==> config.mk <==
export PLATFORM = ihp-sg13g2
export DESIGN_NAME = spi_txn_scheduler
export DESIGN_NICKNAME = d
export VERILOG_FILES = /design/src/rtl/spi_txn_scheduler.sv
export SDC_FILE = /design/constraint.sdc
export NUM_CORES = 1
export LEC_CHECK = 0
export BUFFER_PORTS_ARGS = -buffer_cell sg13g2_buf_2
export CORE_UTILIZATION = 40
export CTS_CLUSTER_SIZE = 5
export DETAILED_ROUTE_END_ITERATION = 8
export GPL_ROUTABILITY_DRIVEN = 0
export GPL_TIMING_DRIVEN = 0
export PLACE_DENSITY_LB_ADDON = 0.08
export SYNTH_ARGS = -nofsm -noshare
export SYNTH_HDL_FRONTEND = slang
export SYNTH_SLANG_ARGS = --single-unit
==> constraint.sdc <==
create_clock -name CLK -period 1.8 [get_ports CLK]
set_input_delay 0.36 -clock CLK [delete_from_list [all_inputs] [get_ports CLK]]
set_output_delay 0.36 -clock CLK [all_outputs]
set_load 0.005 [all_outputs]
==> src/rtl/spi_txn_scheduler.sv <==
// Round-robin scheduler that shares one SPI master among three requesters.
// Each grant programs the master, starts it, tracks its selects and returns the result.
module spi_txn_scheduler #(
    parameter int SETUP_CYC = 2,
    parameter int GAP_CYC   = 4,
    parameter int TO_CYC    = 1023,
    parameter int CNT_W     = 10
) (
    input  logic        CLK,
    input  logic        RST_N,
    input  logic [2:0]  REQ,
    input  logic [23:0] TX_DATA,
    input  logic [5:0]  MODE,
    output logic [2:0]  GNT,
    output logic [2:0]  DONE,
    output logic [7:0]  RX_DATA,
    output logic        ERR,
    output logic        BUSY,
    output logic [7:0]  M_DATA,
    output logic        M_READ_MEMORY,
    output logic        M_START,
    output logic        M_CPOL,
    output logic        M_CPHA,
    output logic [2:0]  M_SS,
    input  logic [2:0]  M_SS_OUT,
    input  logic [7:0]  M_RX,
    input  logic        M_VALID_SEL
);
    typedef enum logic [2:0] {
        IDLE, LOAD, SETUP, START, WAIT_SEL, WAIT_DONE, COMPLETE, GAP
    } state_t;

    localparam logic [CNT_W-1:0] SETUP_LIM = CNT_W'(SETUP_CYC);
    localparam logic [CNT_W-1:0] GAP_LIM   = CNT_W'(GAP_CYC);
    localparam logic [CNT_W-1:0] TO_LIM    = CNT_W'(TO_CYC);

    state_t           state_reg;
    logic [CNT_W-1:0] cnt_reg;
    logic [1:0]       last_reg;
    logic [2:0]       gnt_reg;
    logic [2:0]       done_reg;
    logic             err_reg;
    logic [7:0]       rx_reg;
    logic             busy_reg;
    logic [7:0]       m_data_reg;
    logic             m_rdmem_reg;
    logic             m_start_reg;
    logic             m_cpol_reg;
    logic             m_cpha_reg;
    logic [2:0]       m_ss_reg;

    logic [7:0] tx_byte   [3];
    logic [1:0] mode_pair [3];

    genvar gi;
    generate
        for (gi = 0; gi < 3; gi++) begin : g_unpack
            assign tx_byte[gi]   = TX_DATA[8*gi +: 8];
            assign mode_pair[gi] = MODE[2*gi +: 2];
        end
    endgenerate

    function automatic logic [1:0] rr_index(input logic [1:0] base, input int off);
        int sum;
        sum = (int'(base) + off) % 3;
        return 2'(sum);
    endfunction

    // First requester found after the last winner takes the grant.
    logic       win_found;
    logic [1:0] win_idx;
    always_comb begin
        win_found = 1'b0;
        win_idx   = 2'd0;
        for (int off = 1; off <= 3; off++) begin
            if (!win_found && REQ[rr_index(last_reg, off)]) begin
                win_found = 1'b1;
                win_idx   = rr_index(last_reg, off);
            end
        end
    end

    // Saturating increment so a stuck phase can never wrap the counter.
    logic [CNT_W-1:0] cnt_inc;
    assign cnt_inc = (cnt_reg == '1) ? cnt_reg : cnt_reg + CNT_W'(1);

    always_ff @(posedge CLK) begin
        if (!RST_N) begin
            state_reg   <= IDLE;
            cnt_reg     <= '0;
            last_reg    <= 2'd2;
            gnt_reg     <= '0;
            done_reg    <= '0;
            err_reg     <= 1'b0;
            rx_reg      <= '0;
            busy_reg    <= 1'b0;
            m_data_reg  <= '0;
            m_rdmem_reg <= 1'b0;
            m_start_reg <= 1'b0;
            m_cpol_reg  <= 1'b0;
            m_cpha_reg  <= 1'b0;
            m_ss_reg    <= 3'b111;
        end else begin
            gnt_reg  <= '0;
            done_reg <= '0;
            case (state_reg)
                IDLE: begin
                    if (win_found) begin
                        gnt_reg                  <= 3'b001 << win_idx;
                        last_reg                 <= win_idx;
                        m_data_reg               <= tx_byte[win_idx];
                        {m_cpol_reg, m_cpha_reg} <= mode_pair[win_idx];
                        m_ss_reg                 <= ~(3'b100 >> win_idx);
                        m_rdmem_reg              <= 1'b1;
                        busy_reg                 <= 1'b1;
                        state_reg                <= LOAD;
                    end
                end
                LOAD: begin
                    m_rdmem_reg <= 1'b0;
                    cnt_reg     <= '0;
                    state_reg   <= SETUP;
                end
                SETUP: begin
                    cnt_reg <= cnt_inc;
                    if (cnt_inc >= SETUP_LIM) begin
                        cnt_reg     <= '0;
                        m_start_reg <= 1'b1;
                        state_reg   <= START;
                    end
                end
                START: begin
                    // Counter tracks cycles since START rose, so the timeout lands TO_CYC after it.
                    cnt_reg   <= CNT_W'(1);
                    state_reg <= WAIT_SEL;
                end
                WAIT_SEL: begin
                    cnt_reg <= cnt_inc;
                    if (M_SS_OUT == m_ss_reg) begin
                        m_start_reg <= 1'b0;
                        cnt_reg     <= '0;
                        state_reg   <= WAIT_DONE;
                    end else if (!M_VALID_SEL || cnt_inc >= TO_LIM) begin
                        m_start_reg <= 1'b0;
                        done_reg    <= 3'b001 << last_reg;
                        err_reg     <= 1'b1;
                        rx_reg      <= '0;
                        state_reg   <= COMPLETE;
                    end
                end
                WAIT_DONE: begin
                    cnt_reg <= cnt_inc;
                    if (M_SS_OUT == 3'b111) begin
                        done_reg  <= 3'b001 << last_reg;
                        err_reg   <= 1'b0;
                        rx_reg    <= M_RX;
                        state_reg <= COMPLETE;
                    end else if (cnt_inc >= TO_LIM) begin
                        done_reg  <= 3'b001 << last_reg;
                        err_reg   <= 1'b1;
                        rx_reg    <= '0;
                        state_reg <= COMPLETE;
                    end
                end
                COMPLETE: begin
                    m_ss_reg  <= 3'b111;
                    cnt_reg   <= '0;
                    state_reg <= GAP;
                end
                GAP: begin
                    cnt_reg <= cnt_inc;
                    if (cnt_inc >= GAP_LIM) begin
                        cnt_reg   <= '0;
                        busy_reg  <= 1'b0;
                        state_reg <= IDLE;
                    end
                end
                default: state_reg <= IDLE;
            endcase
        end
    end

    assign GNT           = gnt_reg;
    assign DONE          = done_reg;
    assign RX_DATA       = rx_reg;
    assign ERR           = err_reg;
    assign BUSY          = busy_reg;
    assign M_DATA        = m_data_reg;
    assign M_READ_MEMORY = m_rdmem_reg;
    assign M_START       = m_start_reg;
    assign M_CPOL        = m_cpol_reg;
    assign M_CPHA        = m_cpha_reg;
    assign M_SS          = m_ss_reg;
endmodule

==> ihp-sg13g2_excerpts/config.mk <==
# Some lines of ihp-sg13g2/config.mk
# The design's config.mk overrides what is set with ?=.
export DONT_USE_CELLS += \
sg13g2_lgcp_1 \
sg13g2_sighold \
sg13g2_slgcp_1 \
sg13g2_dfrbp_2
export CORE_MARGIN ?= 17.5
export PLACE_DENSITY ?= 0.65
export MIN_ROUTING_LAYER    ?= Metal2
export MAX_ROUTING_LAYER    ?= Metal5
==> ihp-sg13g2_excerpts/tech.lef <==
# Some lines of ihp-sg13g2/lef/sg13g2_tech.lef
LAYER Metal1
  TYPE ROUTING ;
  DIRECTION HORIZONTAL ;
  PITCH 0.42 ;
  WIDTH 0.16 ;
END Metal1
LAYER Metal2
  TYPE ROUTING ;
  DIRECTION VERTICAL ;
  PITCH 0.48 ;
  WIDTH 0.20 ;
END Metal2
LAYER Metal3
  TYPE ROUTING ;
  DIRECTION HORIZONTAL ;
  PITCH 0.42 ;
  WIDTH 0.20 ;
END Metal3
LAYER Metal4
  TYPE ROUTING ;
  DIRECTION VERTICAL ;
  PITCH 0.48 ;
  WIDTH 0.20 ;
END Metal4
LAYER Metal5
  TYPE ROUTING ;
  DIRECTION HORIZONTAL ;
  PITCH 0.42 ;
  WIDTH 0.20 ;
END Metal5
# Some lines of ihp-sg13g2/lef/sg13g2_stdcell.lef
SITE CoreSite
  CLASS CORE ;
  SIZE 0.48 BY 3.78 ;
END CoreSite
==> ihp-sg13g2_excerpts/setRC.tcl <==
# Some lines of ihp-sg13g2/setRC.tcl
# kohm/um and pF/um, for estimates until the routed wires are extracted.
set_layer_rc -layer Metal2 -resistance 2.53519E-03 -capacitance 1.69121E-04
set_layer_rc -layer Metal3 -resistance 1.54329E-03 -capacitance 1.82832E-04
set_layer_rc -layer Metal4 -resistance 6.31424E-04 -capacitance 1.66454E-04
set_layer_rc -layer Metal5 -resistance 6.84051E-04 -capacitance 8.57431E-05
set_wire_rc -signal -resistance 2.07259E-03 -capacitance 1.73072E-04
set_wire_rc -clock -resistance 2.48603E-03 -capacitance 1.44812E-04
==> ihp-sg13g2_excerpts/cells.lib <==
/* Excerpt of the cell library that the flow read, with its values unchanged. It holds, for a
   selection of cell families, the type with the most total area after synthesis of run 1. It also
   covers part of the worst setup path after layout of run 1. Some of that path's arcs have their
   delay table, in full. The other tables are samples, cut to their first index points. Everything
   else is left out. */
/* ihp-sg13g2/lib/sg13g2_stdcell_typ_1p20V_25C.lib */
library (sg13g2_stdcell_typ_1p20V_25C) {
  delay_model : table_lookup;
  capacitive_load_unit (1,pf);
  leakage_power_unit : "1pW";
  time_unit : "1ns";
  voltage_unit : "1V";
  input_threshold_pct_fall : 50;
  input_threshold_pct_rise : 50;
  nom_temperature : 25;
  nom_voltage : 1.2;
  output_threshold_pct_fall : 50;
  output_threshold_pct_rise : 50;
  slew_lower_threshold_pct_fall : 20;
  slew_lower_threshold_pct_rise : 20;
  slew_upper_threshold_pct_fall : 80;
  slew_upper_threshold_pct_rise : 80;
  operating_conditions (sg13g2_stdcell_typ_1p20V_25C) {
    process : 1;
    temperature : 25;
    voltage : 1.2;
  }
  lu_table_template (TIMING_DELAY_7x7ds1) {
    variable_1 : input_net_transition;
    variable_2 : total_output_net_capacitance;
  }
  power_lut_template (passive_POWER_7x1ds1) {
    variable_1 : input_transition_time;
  }
  cell (sg13g2_a21oi_1) {
    area : 9.072;
    cell_leakage_power : 114.477;
    pin (Y) {
      direction : "output";
      function : "!((A1*A2)+B1)";
      max_capacitance : 0.3;
    }
    pin (A1) {
      direction : "input";
      capacitance : 0.00301392;
      rise_capacitance : 0.00298592;
      fall_capacitance : 0.00304192;
    }
    pin (A2) {
      direction : "input";
      capacitance : 0.00304949;
      rise_capacitance : 0.00309582;
      fall_capacitance : 0.00300316;
    }
    pin (B1) {
      direction : "input";
      capacitance : 0.00287829;
      rise_capacitance : 0.0029488;
      fall_capacitance : 0.00280779;
    }
  }
  cell (sg13g2_and2_1) {
    area : 9.072;
    cell_leakage_power : 137.61;
    pin (X) {
      direction : "output";
      function : "(A*B)";
      max_capacitance : 0.3;
    }
    pin (A) {
      direction : "input";
      capacitance : 0.00254256;
      rise_capacitance : 0.00254437;
      fall_capacitance : 0.00254074;
    }
    pin (B) {
      direction : "input";
      capacitance : 0.00253612;
      rise_capacitance : 0.0025895;
      fall_capacitance : 0.00248274;
    }
  }
  cell (sg13g2_and4_1) {
    area : 14.5152;
    pin (X) {
      direction : "output";
      function : "(A*B*C*D)";
      max_capacitance : 0.3;
      timing () {
        related_pin : "A";
        timing_sense : positive_unate;
        timing_type : combinational;
        cell_rise (TIMING_DELAY_7x7ds1) {
          index_1 ("0.0186, 0.0966, 0.174, 0.3294, 0.6408, 1.263, 2.5074");
          index_2 ("0.001, 0.0234, 0.039, 0.0648, 0.108, 0.18, 0.3");
          values ( \
            "0.113783, 0.19665, 0.242218, 0.314731, 0.434768, 0.634549, 0.966897", \
            "0.14386, 0.227413, 0.2729, 0.345443, 0.465448, 0.665044, 0.997441", \
            "0.168425, 0.252895, 0.298685, 0.371451, 0.491633, 0.691146, 1.02355", \
            "0.205512, 0.291996, 0.338017, 0.410977, 0.531537, 0.730977, 1.06367", \
            "0.258575, 0.351427, 0.397371, 0.469836, 0.589715, 0.788515, 1.12142", \
            "0.332953, 0.439785, 0.486001, 0.559043, 0.678693, 0.87797, 1.20978", \
            "0.438103, 0.566954, 0.618976, 0.693217, 0.813993, 1.01386, 1.3455" \
          );
        }
      }
    }
    pin (A) {
      direction : "input";
      capacitance : 0.00236977;
      rise_capacitance : 0.0023564;
      fall_capacitance : 0.00238314;
    }
    pin (B) {
      direction : "input";
      capacitance : 0.00249579;
      rise_capacitance : 0.00253026;
      fall_capacitance : 0.00246131;
    }
    pin (C) {
      direction : "input";
      capacitance : 0.00249119;
      rise_capacitance : 0.00253497;
      fall_capacitance : 0.00244741;
    }
    pin (D) {
      direction : "input";
      capacitance : 0.00249915;
      rise_capacitance : 0.00255237;
      fall_capacitance : 0.00244592;
    }
  }
  cell (sg13g2_buf_4) {
    area : 14.5152;
    pin (X) {
      direction : "output";
      function : "A";
      max_capacitance : 1.2;
      timing () {
        related_pin : "A";
        timing_sense : positive_unate;
        timing_type : combinational;
        cell_fall (TIMING_DELAY_7x7ds1) {
          index_1 ("0.0186, 0.0966, 0.174, 0.3294, 0.6408, 1.263, 2.5074");
          index_2 ("0.001, 0.0936, 0.156, 0.2592, 0.432, 0.72, 1.2");
          values ( \
            "0.0624446, 0.126646, 0.162059, 0.219971, 0.3164, 0.47678, 0.744084", \
            "0.0998451, 0.165055, 0.200625, 0.258456, 0.354944, 0.515315, 0.782426", \
            "0.124525, 0.191821, 0.227359, 0.285247, 0.381483, 0.541902, 0.809068", \
            "0.159644, 0.231784, 0.267445, 0.325087, 0.421314, 0.581694, 0.848629", \
            "0.206049, 0.287523, 0.324136, 0.381138, 0.476863, 0.636349, 0.903047", \
            "0.260422, 0.356317, 0.393672, 0.451581, 0.546171, 0.704788, 0.970741", \
            "0.316414, 0.433542, 0.476436, 0.536923, 0.632485, 0.792146, 1.05667" \
          );
        }
      }
    }
    pin (A) {
      direction : "input";
      capacitance : 0.00370215;
      rise_capacitance : 0.0038592;
      fall_capacitance : 0.00354511;
    }
  }
  cell (sg13g2_dfrbpq_1) {
    area : 48.9888;
    cell_leakage_power : 510.516;
    pin (Q) {
      direction : "output";
      function : "IQ";
      max_capacitance : 0.3;
    }
    pin (CLK) {
      direction : "input";
      capacitance : 0.00276968;
      rise_capacitance : 0.00296935;
      fall_capacitance : 0.00253673;
      internal_power () {
        rise_power (passive_POWER_7x1ds1) {
          index_1 ("0.0186, 0.0966, 0.174");
          values ( \
            "0.0110468, 0.0106605, 0.0106869" \
          );
        }
      }
    }
    pin (D) {
      direction : "input";
      capacitance : 0.00141962;
      rise_capacitance : 0.00140953;
      fall_capacitance : 0.00142972;
    }
    pin (RESET_B) {
      direction : "input";
      capacitance : 0.00508666;
      rise_capacitance : 0.00509659;
      fall_capacitance : 0.00507838;
    }
    ff (IQ,IQN) {
      clear : "RESET_B'";
      clocked_on : "CLK";
      next_state : "D";
    }
  }
  cell (sg13g2_nand2b_1) {
    area : 9.072;
    cell_leakage_power : 128.618;
    pin (Y) {
      direction : "output";
      function : "!(!A_N*B)";
      max_capacitance : 0.3;
    }
    pin (A_N) {
      direction : "input";
      capacitance : 0.00224218;
      rise_capacitance : 0.0022721;
      fall_capacitance : 0.00221226;
    }
    pin (B) {
      direction : "input";
      capacitance : 0.00302537;
      rise_capacitance : 0.00314371;
      fall_capacitance : 0.00290704;
    }
  }
  cell (sg13g2_nand3_1) {
    area : 9.072;
    pin (Y) {
      direction : "output";
      function : "!(A*B*C)";
      max_capacitance : 0.3;
      timing () {
        related_pin : "A";
        timing_sense : negative_unate;
        timing_type : combinational;
        cell_fall (TIMING_DELAY_7x7ds1) {
          index_1 ("0.0186, 0.0966, 0.174, 0.3294, 0.6408, 1.263, 2.5074");
          index_2 ("0.001, 0.0234, 0.039, 0.0648, 0.108, 0.18, 0.3");
          values ( \
            "0.0439296, 0.180243, 0.273306, 0.426913, 0.684112, 1.11264, 1.82685", \
            "0.0694206, 0.217081, 0.310674, 0.464647, 0.722055, 1.15111, 1.86538", \
            "0.0856332, 0.252329, 0.347774, 0.502035, 0.759518, 1.18809, 1.90242", \
            "0.108146, 0.311207, 0.416124, 0.575859, 0.834069, 1.2623, 1.97746", \
            "0.140848, 0.401689, 0.527262, 0.708536, 0.98259, 1.41476, 2.12781", \
            "0.187646, 0.531913, 0.692326, 0.915855, 1.23504, 1.70455, 2.43509", \
            "0.254861, 0.712685, 0.926169, 1.21319, 1.61689, 2.17871, 2.99382" \
          );
        }
      }
    }
    pin (A) {
      direction : "input";
      capacitance : 0.00287977;
      rise_capacitance : 0.00291574;
      fall_capacitance : 0.0028438;
    }
    pin (B) {
      direction : "input";
      capacitance : 0.00300949;
      rise_capacitance : 0.00311491;
      fall_capacitance : 0.00290407;
    }
    pin (C) {
      direction : "input";
      capacitance : 0.00297917;
      rise_capacitance : 0.00310025;
      fall_capacitance : 0.00285809;
    }
  }
  cell (sg13g2_o21ai_1) {
    area : 9.072;
    cell_leakage_power : 126.64;
    pin (Y) {
      direction : "output";
      function : "!((A1+A2)*B1)";
      max_capacitance : 0.3;
    }
    pin (A1) {
      direction : "input";
      capacitance : 0.00337155;
      rise_capacitance : 0.00346418;
      fall_capacitance : 0.00327892;
    }
    pin (A2) {
      direction : "input";
      capacitance : 0.0033406;
      rise_capacitance : 0.00352754;
      fall_capacitance : 0.00315366;
    }
    pin (B1) {
      direction : "input";
      capacitance : 0.00320963;
      rise_capacitance : 0.00329962;
      fall_capacitance : 0.00311964;
    }
  }
}
The excerpt's cells in the synthesized netlist of run 1.
Instances and area: dfrbpq_1 (number 46, total area 2253.5 um^2); o21ai_1 (number 34, total area 308.4 um^2); a21oi_1 (number 22, total area 199.6 um^2); and2_1 (number 22, total area 199.6 um^2); nand2b_1 (number 18, total area 163.3 um^2); nand3_1 (number 18, total area 163.3 um^2); and4_1 (number 3, total area 43.5 um^2); buf_4 (number 1, total area 14.5 um^2); other types (26) (number 146, total area 1456.9 um^2); all cells (number 310, total area 4802.6 um^2).

Worst setup path after layout of run 1, arc by arc. Extracted parasitics: loads include the wires, and delays are computed at the effective capacitance, not at the whole load.

Path type: register to register. Clock arrival at the launching flip-flop: 0.2306 ns.

Arc by arc: dfrbpq_1 (pins CLK -> Q, edge in and out rise -> rise, input wire delay 0.0000 ns, input transition 0.0461 ns, load capacitance 0.0090 pF, cell delay 0.1928 ns, output arrival 0.4234 ns); buf_8 (pins A -> X, edge in and out rise -> rise, input wire delay 0.0000 ns, input transition 0.0461 ns, load capacitance 0.0127 pF, cell delay 0.0738 ns, output arrival 0.4972 ns); buf_1 (pins A -> X, edge in and out rise -> rise, input wire delay 0.0002 ns, input transition 0.0211 ns, load capacitance 0.0369 pF, cell delay 0.1538 ns, output arrival 0.6512 ns); and4_1 (pins A -> X, edge in and out rise -> rise, input wire delay 0.0004 ns, input transition 0.1555 ns, load capacitance 0.0092 pF, cell delay 0.1932 ns, output arrival 0.8448 ns); buf_8 (pins A -> X, edge in and out rise -> rise, input wire delay 0.0001 ns, input transition 0.0623 ns, load capacitance 0.0313 pF, cell delay 0.0890 ns, output arrival 0.9339 ns); nand3_1 (pins A -> Y, edge in and out rise -> fall, input wire delay 0.0002 ns, input transition 0.0301 ns, load capacitance 0.0057 pF, cell delay 0.0765 ns, output arrival 1.0106 ns); a221oi_1 (pins B2 -> Y, edge in and out fall -> rise, input wire delay 0.0001 ns, input transition 0.0743 ns, load capacitance 0.0116 pF, cell delay 0.2233 ns, output arrival 1.2339 ns); o21ai_1 (pins A2 -> Y, edge in and out rise -> fall, input wire delay 0.0002 ns, input transition 0.2064 ns, load capacitance 0.0091 pF, cell delay 0.1249 ns, output arrival 1.3590 ns); buf_4 (pins A -> X, edge in and out fall -> fall, input wire delay 0.0001 ns, input transition 0.0900 ns, load capacitance 0.0143 pF, cell delay 0.1060 ns, output arrival 1.4651 ns); buf_2 (pins A -> X, edge in and out fall -> fall, input wire delay 0.0002 ns, input transition 0.0278 ns, load capacitance 0.0460 pF, cell delay 0.1248 ns, output arrival 1.5900 ns); nor4_2 (pins D -> Y, edge in and out fall -> rise, input wire delay 0.0016 ns, input transition 0.0825 ns, load capacitance 0.0044 pF, cell delay 0.1029 ns, output arrival 1.6945 ns).

Data arrival time: 1.6946 ns. Required time: 1.8932 ns. Path slack: 0.1987 ns.

==> results of run 1 <==
[cells by family after synthesis]
family          count (synthesis)
simple gates                  139
buf+inv                        36
mux                             3
other cells                     1
compound gates                 81
flops                          46
xor+xnor                        4
[area by class of cell]
class | instances | area (um^2) | area share
inverter | 20 | 109 | 0.0179
multi-input combinational | 227 | 2280 | 0.373
clock buffer | 9 | 131 | 0.0214
clock inverter | 2 | 10.9 | 0.00179
tie | 46 | 334 | 0.0548
sequential | 46 | 2250 | 0.370
buffer | 16 | 158 | 0.0259
timing repair buffer | 94 | 826 | 0.135
[cell usage in the layout, fill, tap and decap left out, drive strengths merged]
cell and instances:
tiehi 46, inv 22, nor4 6, xor2 1
nand3b 2, and4 3, and3 4, nand4 6
dfrbpq 46, a21o 11, nor3 11, a21oi 22
nor2b 4, nand3 18, mux2 3, nand2 19
buf 119, o21ai 34, nor2 19, nand2b 18
xnor2 3, a221oi 12, or2 4, and2 22
a22oi 2, or3 3
[stage by stage]
step                      std cells  power [W]  TNS (ns)
after CTS                       459    0.00313         0
after floorplan                 355    0.00232         0
after global placement          432    0.00265         0
after global routing            460    0.00331         0
final                           460    0.00311         0
after detailed placement        447    0.00271    -0.464
[power breakdown]
part	switching [W]	total, W	internal [W]
Clock	0.000227	0.000415	0.000187
Sequential	0.000103	0.00176	0.00166
Combinational	0.000541	0.000929	0.000387
Total	0.000872	0.00311	0.00223
[cell usage after synthesis (6+ instances only)]
| master | n | area share |
|---|---|---|
| nand2b_1 | 18 | 0.034 |
| nand2_1 | 18 | 0.027 |
| a21o_1 | 11 | 0.029 |
| buf_1 | 12 | 0.018 |
| a21oi_1 | 22 | 0.042 |
| nor3_1 | 9 | 0.017 |
| and2_1 | 22 | 0.042 |
| inv_1 | 20 | 0.023 |
| nor2_1 | 18 | 0.027 |
| nand3_1 | 18 | 0.034 |
| o21ai_1 | 34 | 0.064 |
| a221oi_1 | 12 | 0.036 |
| dfrbpq_1 | 46 | 0.47 |
| nand4_1 | 6 | 0.014 |
[worst paths after layout]
| kind | startpoint | end | slack, ns | cells after the start |
|---|---|---|---|---|
| setup / recovery | cnt_reg[0] | DONE[1] | 0.20 | 10 |
| hold / removal | M_READ_MEMORY | M_READ_MEMORY | 0.29 | 2 |
| setup reg to reg | cnt_reg[0] | DONE[1] | 0.20 | 10 |
| hold reg to reg | M_READ_MEMORY | M_READ_MEMORY | 0.29 | 2 |
[metal layers]
| layer | share of wire | wire, um | vias to the layer above | track usage |
|---|---|---|---|---|
| Metal3 | 0.46 | 4900 | 52 | 0.117 |
| Metal1 | - | - | 1387 | - |
| Metal4 | 0.027 | 289 | 0 | 0 |
| Metal2 | 0.52 | 5530 | 1148 | 0.177 |
| Metal5 | 0 | 0 | - | 0 |
[what timing repair did]
item / CTS / global route
endpoints found under the setup margin: 8 / 13
pin swaps: 1 / 2
hold buffers: 0 / 0
resized for setup: 0 / 2
setup buffers: 1 / 1
[worst reg2reg max path: stages (launching register included)]
cell and delay [ns]:
dfrbpq_1 0.19, buf_8 0.07, buf_1 0.15, and4_1 0.19, buf_8 0.09, nand3_1 0.08
a221oi_1 0.22, o21ai_1 0.13, buf_4 0.11, buf_2 0.12, nor4_2 0.10
==> impl_metrics.json, run 1 <==
{
  "min_period_ns": 1.60,
  "syn_area_mm2": 0.00480,
  "wl_um": 10700,
  "setup_viol": 0,
  "fin_crit_sh": 0.890,
  "start_kind": "flip-flop",
  "synth_compound_area_frac": 0.176,
  "grt_max_degree": 9,
  "grt_pass1_wl_um": 17000,
  "crit_fanout": 8,
  "fanout_violations": 0,
  "via_per_inst": 5.62,
  "finalHoldViolCount": 0,
  "synth_comb_area_leader": "simple AND/OR/NAND/NOR gates",
  "synth_ff_type": "dfrbpq_1",
  "drtPass1Iterations": 4,
  "grt_pass1_vias": 2682,
  "holdWs_ns": 0.290,
  "dieArea_mm2": 0.0209,
  "ys_ff_latch": 46,
  "status": "finished, final reports clean",
  "syn_inst": 310,
  "end_kind": "flip-flop",
  "slew_violations": 0,
  "min_path_type": "flip-flop to flip-flop",
  "power_density_mw_per_mm2": 509,
  "place_area_mm2": 0.00594,
  "cp_slowest_cell": "a221oi_1",
  "taps": 0,
  "largest_reg_flops": 10,
  "ys_warn_count": 1,
  "synth_simple_gate_area_frac": 0.275,
  "io_pins": 78,
  "final_antenna_net_count": 0,
  "diodes": 0,
  "die_h_um": 145,
  "p_leak_nw": 358,
  "stdcell_area_mm2": 0.00610,
  "die_w_um": 145,
  "insertion_delay_ns": 0.23,
  "grt.total_usage": 0.0716,
  "place_ws_ns": -0.0792,
  "timing.critical_path.mode_cell": "buf_8",
  "ir_drop_uv": 15200,
  "clock-skew-final_ns": 0.00415,
  "cts_made_buffers": 9,
  "setup_slack_ns": 0.199,
  "drv_cap": 0,
  "cts_buffer_depth": 2,
  "rows": 28,
  "cts_root_buffer": "buf_4",
  "area_growth_syn_to_layout_pct": 26.9,
  "cp_top_family": "buffers and inverters",
  "maxSlewHeadroom": 0.822,
  "clkSlewWorstSetupHoldPaths_ns": 0.05,
  "gr-total-overflow": 0,
  "cp.required_ns": 1.89,
  "num-fill-cells": 713,
  "vias": 2587,
  "cp.arrival_ns": 1.69,
  "rsz0062_at_grt": "false",
  "cp_num_buf_inv": 5,
  "portBuffers": 77,
  "netlist-cell-type-count": 34,
  "tritoncts": "done",
  "clkSinkCount": 46,
  "syn_area_per_cell_um2": 15.5,
  "crit_chain": "buf_8 > buf_1 > and4_1 > buf_8 > nand3_1 > a221oi_1 > o21ai_1 > buf_4 > buf_2 > nor4_2",
  "core_area_mm2": 0.0115,
  "drtIter0Drc": 138,
  "antenna_found_initial": 0,
  "max_stage_delay_ns": 0.22,
  "drc": 0,
  "htreeDepth": 3,
  "nNetsFinal": 507,
  "muxShareOfSynthArea": 0.0113,
  "synthXorXnorAreaFrac": 0.0121,
  "fmax_ghz": 0.624,
  "seq_area_frac_synth": 0.469,
  "start_util": 0.416,
  "worst_pin_slew_ns": 0.446,
  "hpwlAfterDp_um": 8600,
  "wl_per_cell_um": 23.3,
  "drive_above_1_share": 0.217,
  "crit_type": "flip-flop to flip-flop",
  "fin_util": 0.529
}
(Power assumes the default switching activity.)
==> inputs of run 2 (changes only) <==
--- a/config.mk
+++ b/config.mk
@@ -9,8 +9,6 @@
 export CORE_UTILIZATION = 40
 export CTS_CLUSTER_SIZE = 5
 export DETAILED_ROUTE_END_ITERATION = 8
-export GPL_ROUTABILITY_DRIVEN = 0
-export GPL_TIMING_DRIVEN = 0
 export PLACE_DENSITY_LB_ADDON = 0.08
 export SYNTH_ARGS = -nofsm -noshare
 export SYNTH_HDL_FRONTEND = slang
==> run 2 against run 1 <==
Net effect:
- clock skew increased by 0.0016 ns
- largest cell class unchanged
- via count is 3.6% lower
- core utilization fell by 1.0 points
- fmax grew 0.30%
- non-clock buffer count fell by 10
- design area shrank 1.9%
- global-route usage is 0.47 points lower
- flip-flop and latch count stayed put
- clock power about the same
==> impl_metrics.json, run 2 (synthesis gave the netlist of run 1 again) <==
{
  "setup_viol": 0,
  "wl_metal2_um": 5140,
  "fin_crit_sh": 0.887,
  "power_density_mw_per_mm2": 507,
  "cp.required_ns": 1.91,
  "start_util": 0.416,
  "setup_slack_ns": 0.203,
  "fanout_violations": 0,
  "wl_um": 10000,
  "ir_drop_uv": 5200,
  "cts_made_buffers": 9,
  "crit_type": "flip-flop to flip-flop",
  "clkSinkCount": 46,
  "crit_fanout": 7,
  "grt_pass1_vias": 2663,
  "largest_reg_flops": 10,
  "cp.arrival_ns": 1.71,
  "clkSlewWorstSetupHoldPaths_ns": 0.05,
  "maxSlewHeadroom": 0.838,
  "final_common_cell": "buf_2",
  "cp_slowest_cell": "o21ai_1",
  "holdWs_ns": 0.292,
  "portBuffers": 77,
  "place.gp.congestion": 0.576,
  "diodes": 0,
  "layout.cells.non_filler": 450,
  "min_path_type": "flip-flop to flip-flop",
  "p_leak_nw": 365,
  "grt.total_usage": 0.0670,
  "via_per_inst": 5.54,
  "seq_area_mm2": 0.00225,
  "cts_root_buffer": "buf_4",
  "slew_violations": 0,
  "dieArea_mm2": 0.0209,
  "min_period_ns": 1.60,
  "rows": 28,
  "core_area_mm2": 0.0115,
  "grt_max_degree": 9,
  "io_pins": 78,
  "place_ws_ns": 0.232,
  "fin_util": 0.518,
  "die_h_um": 145,
  "htreeDepth": 3,
  "taps": 0,
  "insertion_delay_ns": 0.23,
  "wl_metal4_um": 314,
  "reg2regPathDepth": 6,
  "area_growth_syn_to_layout_pct": 24.5,
  "finalHoldViolCount": 0,
  "drive_above_1_share": 0.209,
  "timing.critical_path.mode_cell": "buf_1",
  "drv_cap": 0,
  "tritoncts": "done",
  "end_kind": "flip-flop",
  "tns_ns": 0,
  "ctsHoldBuffers": 0,
  "gr-total-overflow": 0,
  "wl_per_cell_um": 22.2,
  "drtIter0Drc": 145,
  "grt_pass1_wl_um": 16000,
  "clock-skew-final_ns": 0.00572,
  "hold_path_depth": 2,
  "ctsResizeCount": 0,
  "fmax_ghz": 0.626,
  "post-cts-setup-buffers": 0,
  "antenna_found_initial": 0,
  "cts_buffer_depth": 2,
  "hpwlAfterDp_um": 8090,
  "final_antenna_net_count": 0,
  "vias": 2493,
  "nNetsFinal": 497,
  "num-fill-cells": 709,
  "crit_chain": "and4_1 > buf_1 > a221oi_1 > o21ai_1 > buf_1 > a21o_1",
  "rsz0062_at_grt": "false",
  "worst_pin_slew_ns": 0.407,
  "drtPass1Iterations": 4,
  "metal3_length_um": 4560,
  "final_cell_mix": "buf_2 (77), dfrbpq_1 (46), tiehi (46), o21ai_1 (34), buf_1 (23)",
  "multi_input_area_mm2": 0.00228,
  "max_stage_delay_ns": 0.35,
  "status": "finished, final reports clean",
  "start_kind": "flip-flop",
  "die_w_um": 145,
  "placed_cells": 439,
  "drc": 0
}
==> run 2: cell types whose count changed in the layout (fill, tap and decap cells not counted) <==
cell   before  now
buf_1      27   23
buf_2      80   77
buf_4      10    9
buf_8       2    0
==> run 2: final timing paths <==
| path | from | endpoint | slack (ns) |
|---|---|---|---|
| worst max-delay path | cnt_reg[3] | RX_DATA[5] | 0.20 |
| worst min-delay path | M_DATA[0] | M_DATA[0] | 0.29 |
| worst min register to register | M_DATA[0] | M_DATA[0] | 0.29 |
| worst max register to register | cnt_reg[3] | RX_DATA[5] | 0.20 |
==> run 2: through the flow <==
stage / instance area [um^2] / total power [W]
2_1_floorplan: 5130 / 0.00232
3_3_place_gp: 5840 / 0.00264
3_5_place_dp: 5840 / 0.00264
4_1_cts: 5980 / 0.00306
5_1_grt: 5980 / 0.00322
6_report: 5980 / 0.00303
==> run 2: where the power goes <==
part | internal [W] | switching (W)
registers | 0.00166 | 0.000118
logic | 0.000350 | 0.000490
clock network | 0.000187 | 0.000226
==> run 2: routing by layer <==
| metal | up-vias | share of wire | track usage |
|---|---|---|---|
| Metal1 | 1360 | - | - |
| Metal5 | - | 0 | 0 |
| Metal4 | 0 | 0.031 | 0 |
| Metal2 | 1089 | 0.51 | 0.165 |
| Metal3 | 44 | 0.46 | 0.109 |
==> run 2: worst max-delay path: cells and delay by family, from the launching register on <==
family / cells / cell delay (ns)
flip-flops: 1 / 0.24
buffers and inverters: 2 / 0.37
AO/OA/AOI/OAI: 3 / 0.69
AND/OR/NAND/NOR: 1 / 0.19
==> run 2: area by class of cell <==
type                       count  share of cell area
multi-input combinational    227               0.381
sequential                    46               0.377
timing repair buffer         100               0.145
tie                           46              0.0558
clock buffer                   9              0.0219
inverter                      20              0.0182
clock inverter                 2             0.00182
==> inputs of run 3 (changes only) <==
--- a/config.mk
+++ b/config.mk
@@ -9,6 +9,7 @@
 export CORE_UTILIZATION = 40
 export CTS_CLUSTER_SIZE = 5
 export DETAILED_ROUTE_END_ITERATION = 8
+export MAX_ROUTING_LAYER = Metal4
 export PLACE_DENSITY_LB_ADDON = 0.08
 export SYNTH_ARGS = -nofsm -noshare
 export SYNTH_HDL_FRONTEND = slang
==> constraint.sdc (replaced) <==
create_clock -name CLK -period 1.65 [get_ports CLK]
set_input_delay 0.33 -clock CLK [delete_from_list [all_inputs] [get_ports CLK]]
set_output_delay 0.33 -clock CLK [all_outputs]
set_load 0.005 [all_outputs]
==> run 3 against run 2 <==
Net effect:
- global-route usage increased by 2.5 points
- worst setup slack gained 0.031 ns
- routed wire length fell by 0.88%
- largest power group unchanged
- highest routed layer unchanged
==> impl_metrics.json, run 3 (synthesis gave the netlist of run 1 again) <==
{
  "wl_um": 9920,
  "end_kind": "flip-flop",
  "cts_buffer_depth": 2,
  "core_area_mm2": 0.0115,
  "setup_viol": 0,
  "clkSlewWorstSetupHoldPaths_ns": 0.05,
  "final_cell_mix": "buf_2 (78), dfrbpq_1 (46), tiehi (46), o21ai_1 (34)",
  "tns_ns": 0,
  "portBuffers": 77,
  "metal3_length_um": 4540,
  "grt_max_degree": 9,
  "ctsHoldBuffers": 0,
  "insertion_delay_ns": 0.23,
  "drc": 0,
  "cp_slowest_cell": "nor2_1",
  "start_util": 0.416,
  "dieArea_mm2": 0.0209,
  "die_w_um": 145,
  "post-cts-setup-buffers": 0,
  "p_leak_nw": 366,
  "grt_pass1_wl_um": 15800,
  "io_pins": 78,
  "area_growth_syn_to_layout_pct": 25.0,
  "cp.required_ns": 1.74,
  "min_path_type": "primary input to flip-flop",
  "num-fill-cells": 696,
  "largest_reg_flops": 10,
  "hold_path_depth": 3,
  "vias": 2459,
  "p_sw_w": 0.000908,
  "fin_crit_sh": 0.858,
  "wl_per_cell_um": 22.0,
  "die_h_um": 145,
  "fmax_ghz": 0.706,
  "rsz0062_at_grt": "false",
  "seq_area_mm2": 0.00225,
  "worst_pin_slew_ns": 0.326,
  "cp.arrival_ns": 1.50,
  "via_per_inst": 5.45,
  "ctsResizeCount": 0,
  "maxSlewHeadroom": 0.870,
  "holdWs_ns": 0.271,
  "clock-skew-final_ns": 0.00673,
  "antenna_found_initial": 0,
  "status": "finished, final reports clean",
  "diodes": 0,
  "ir_drop_uv": 3000,
  "drive_above_1_share": 0.213,
  "switching_share": 0.273,
  "gr-total-overflow": 0,
  "internal_power_w": 0.00242,
  "reg2regPathDepth": 6,
  "drtPass1Iterations": 4,
  "p_comb_frac": 0.286,
  "p_clk_frac": 0.134,
  "hpwlAfterDp_um": 7910,
  "final_common_cell": "buf_2",
  "grt_pass1_vias": 2570,
  "multi_input_area_mm2": 0.00228,
  "rows": 28,
  "fanout_violations": 0,
  "max_stage_delay_ns": 0.29,
  "tritoncts": "done",
  "htreeDepth": 3,
  "cts_made_buffers": 9,
  "wl_metal4_um": 246,
  "fin_util": 0.521,
  "slew_violations": 0,
  "stdcell_area_mm2": 0.00600,
  "crit_chain": "or3_1 > nor2_1 > buf_8 > buf_2 > o21ai_1 > a221oi_1",
  "cts_root_buffer": "buf_4",
  "place.gp.congestion": 0.696,
  "taps": 0,
  "crit_type": "flip-flop to flip-flop",
  "nNetsFinal": 498,
  "final_antenna_net_count": 0,
  "power_density_mw_per_mm2": 555,
  "drtIter0Drc": 142,
  "grt.total_usage": 0.0916,
  "drv_cap": 0,
  "wl_metal2_um": 5130,
  "min_period_ns": 1.42,
  "clkSinkCount": 46,
  "place_area_mm2": 0.00586,
  "start_kind": "flip-flop",
  "finalHoldViolCount": 0,
  "r2r_slack_ns": 0.23,
  "crit_fanout": 8,
  "seqPwrFrac": 0.580
}
-- run 3: worst paths after layout --
kind | startpoint | to
worst min-delay path | TX_DATA[2] | M_DATA[2]
worst max-delay path | state_reg[1] | M_CPHA
worst min register to register | M_READ_MEMORY | M_READ_MEMORY
worst max register to register | state_reg[1] | M_CPHA
-- run 3: power groups by stage --
stage / Combinational [W] / Clock (W) / Sequential (W)
floorplan: 0.000604 / 0 / 0.00192
global placement: 0.000957 / 0 / 0.00195
detailed placement: 0.000960 / 0 / 0.00196
CTS: 0.000964 / 0.000472 / 0.00193
global route: 0.00107 / 0.000508 / 0.00195
finish: 0.000954 / 0.000447 / 0.00193
-- run 3: worst max-delay path, delay by kind of cell (launching register included) --
| family | cells | cell delay, ns |
|---|---|---|
| AND/OR/NAND/NOR | 2 | 0.56 |
| buffers and inverters | 2 | 0.29 |
| flip-flops | 1 | 0.25 |
| AO/OA/AOI/OAI | 2 | 0.16 |
-- run 3: stage by stage --
step / total power (W) / cells / setup slack (ns)
floorplan: 0.00253 / 355 / 0.408
global placement: 0.00291 / 440 / 0.239
detailed placement: 0.00292 / 440 / 0.229
CTS: 0.00337 / 451 / 0.204
global route: 0.00354 / 451 / 0.0958
finish: 0.00333 / 451 / 0.235
-- run 3: final cells by class --
type | instances | area share
multi-input cells | 227 | 0.379
flip-flops and latches | 46 | 0.375
repair buffers | 101 | 0.148
tie cells | 46 | 0.0556
clock buffers | 9 | 0.0218
inverters | 20 | 0.0181
clock inverters | 2 | 0.00181
-- run 3: routing by layer --
layer	track usage	share of wire	up-vias
Metal5	-	0	-
Metal4	0.000438	0.025	0
Metal3	0.105	0.46	48
Metal2	0.164	0.52	1051
Metal1	-	-	1360
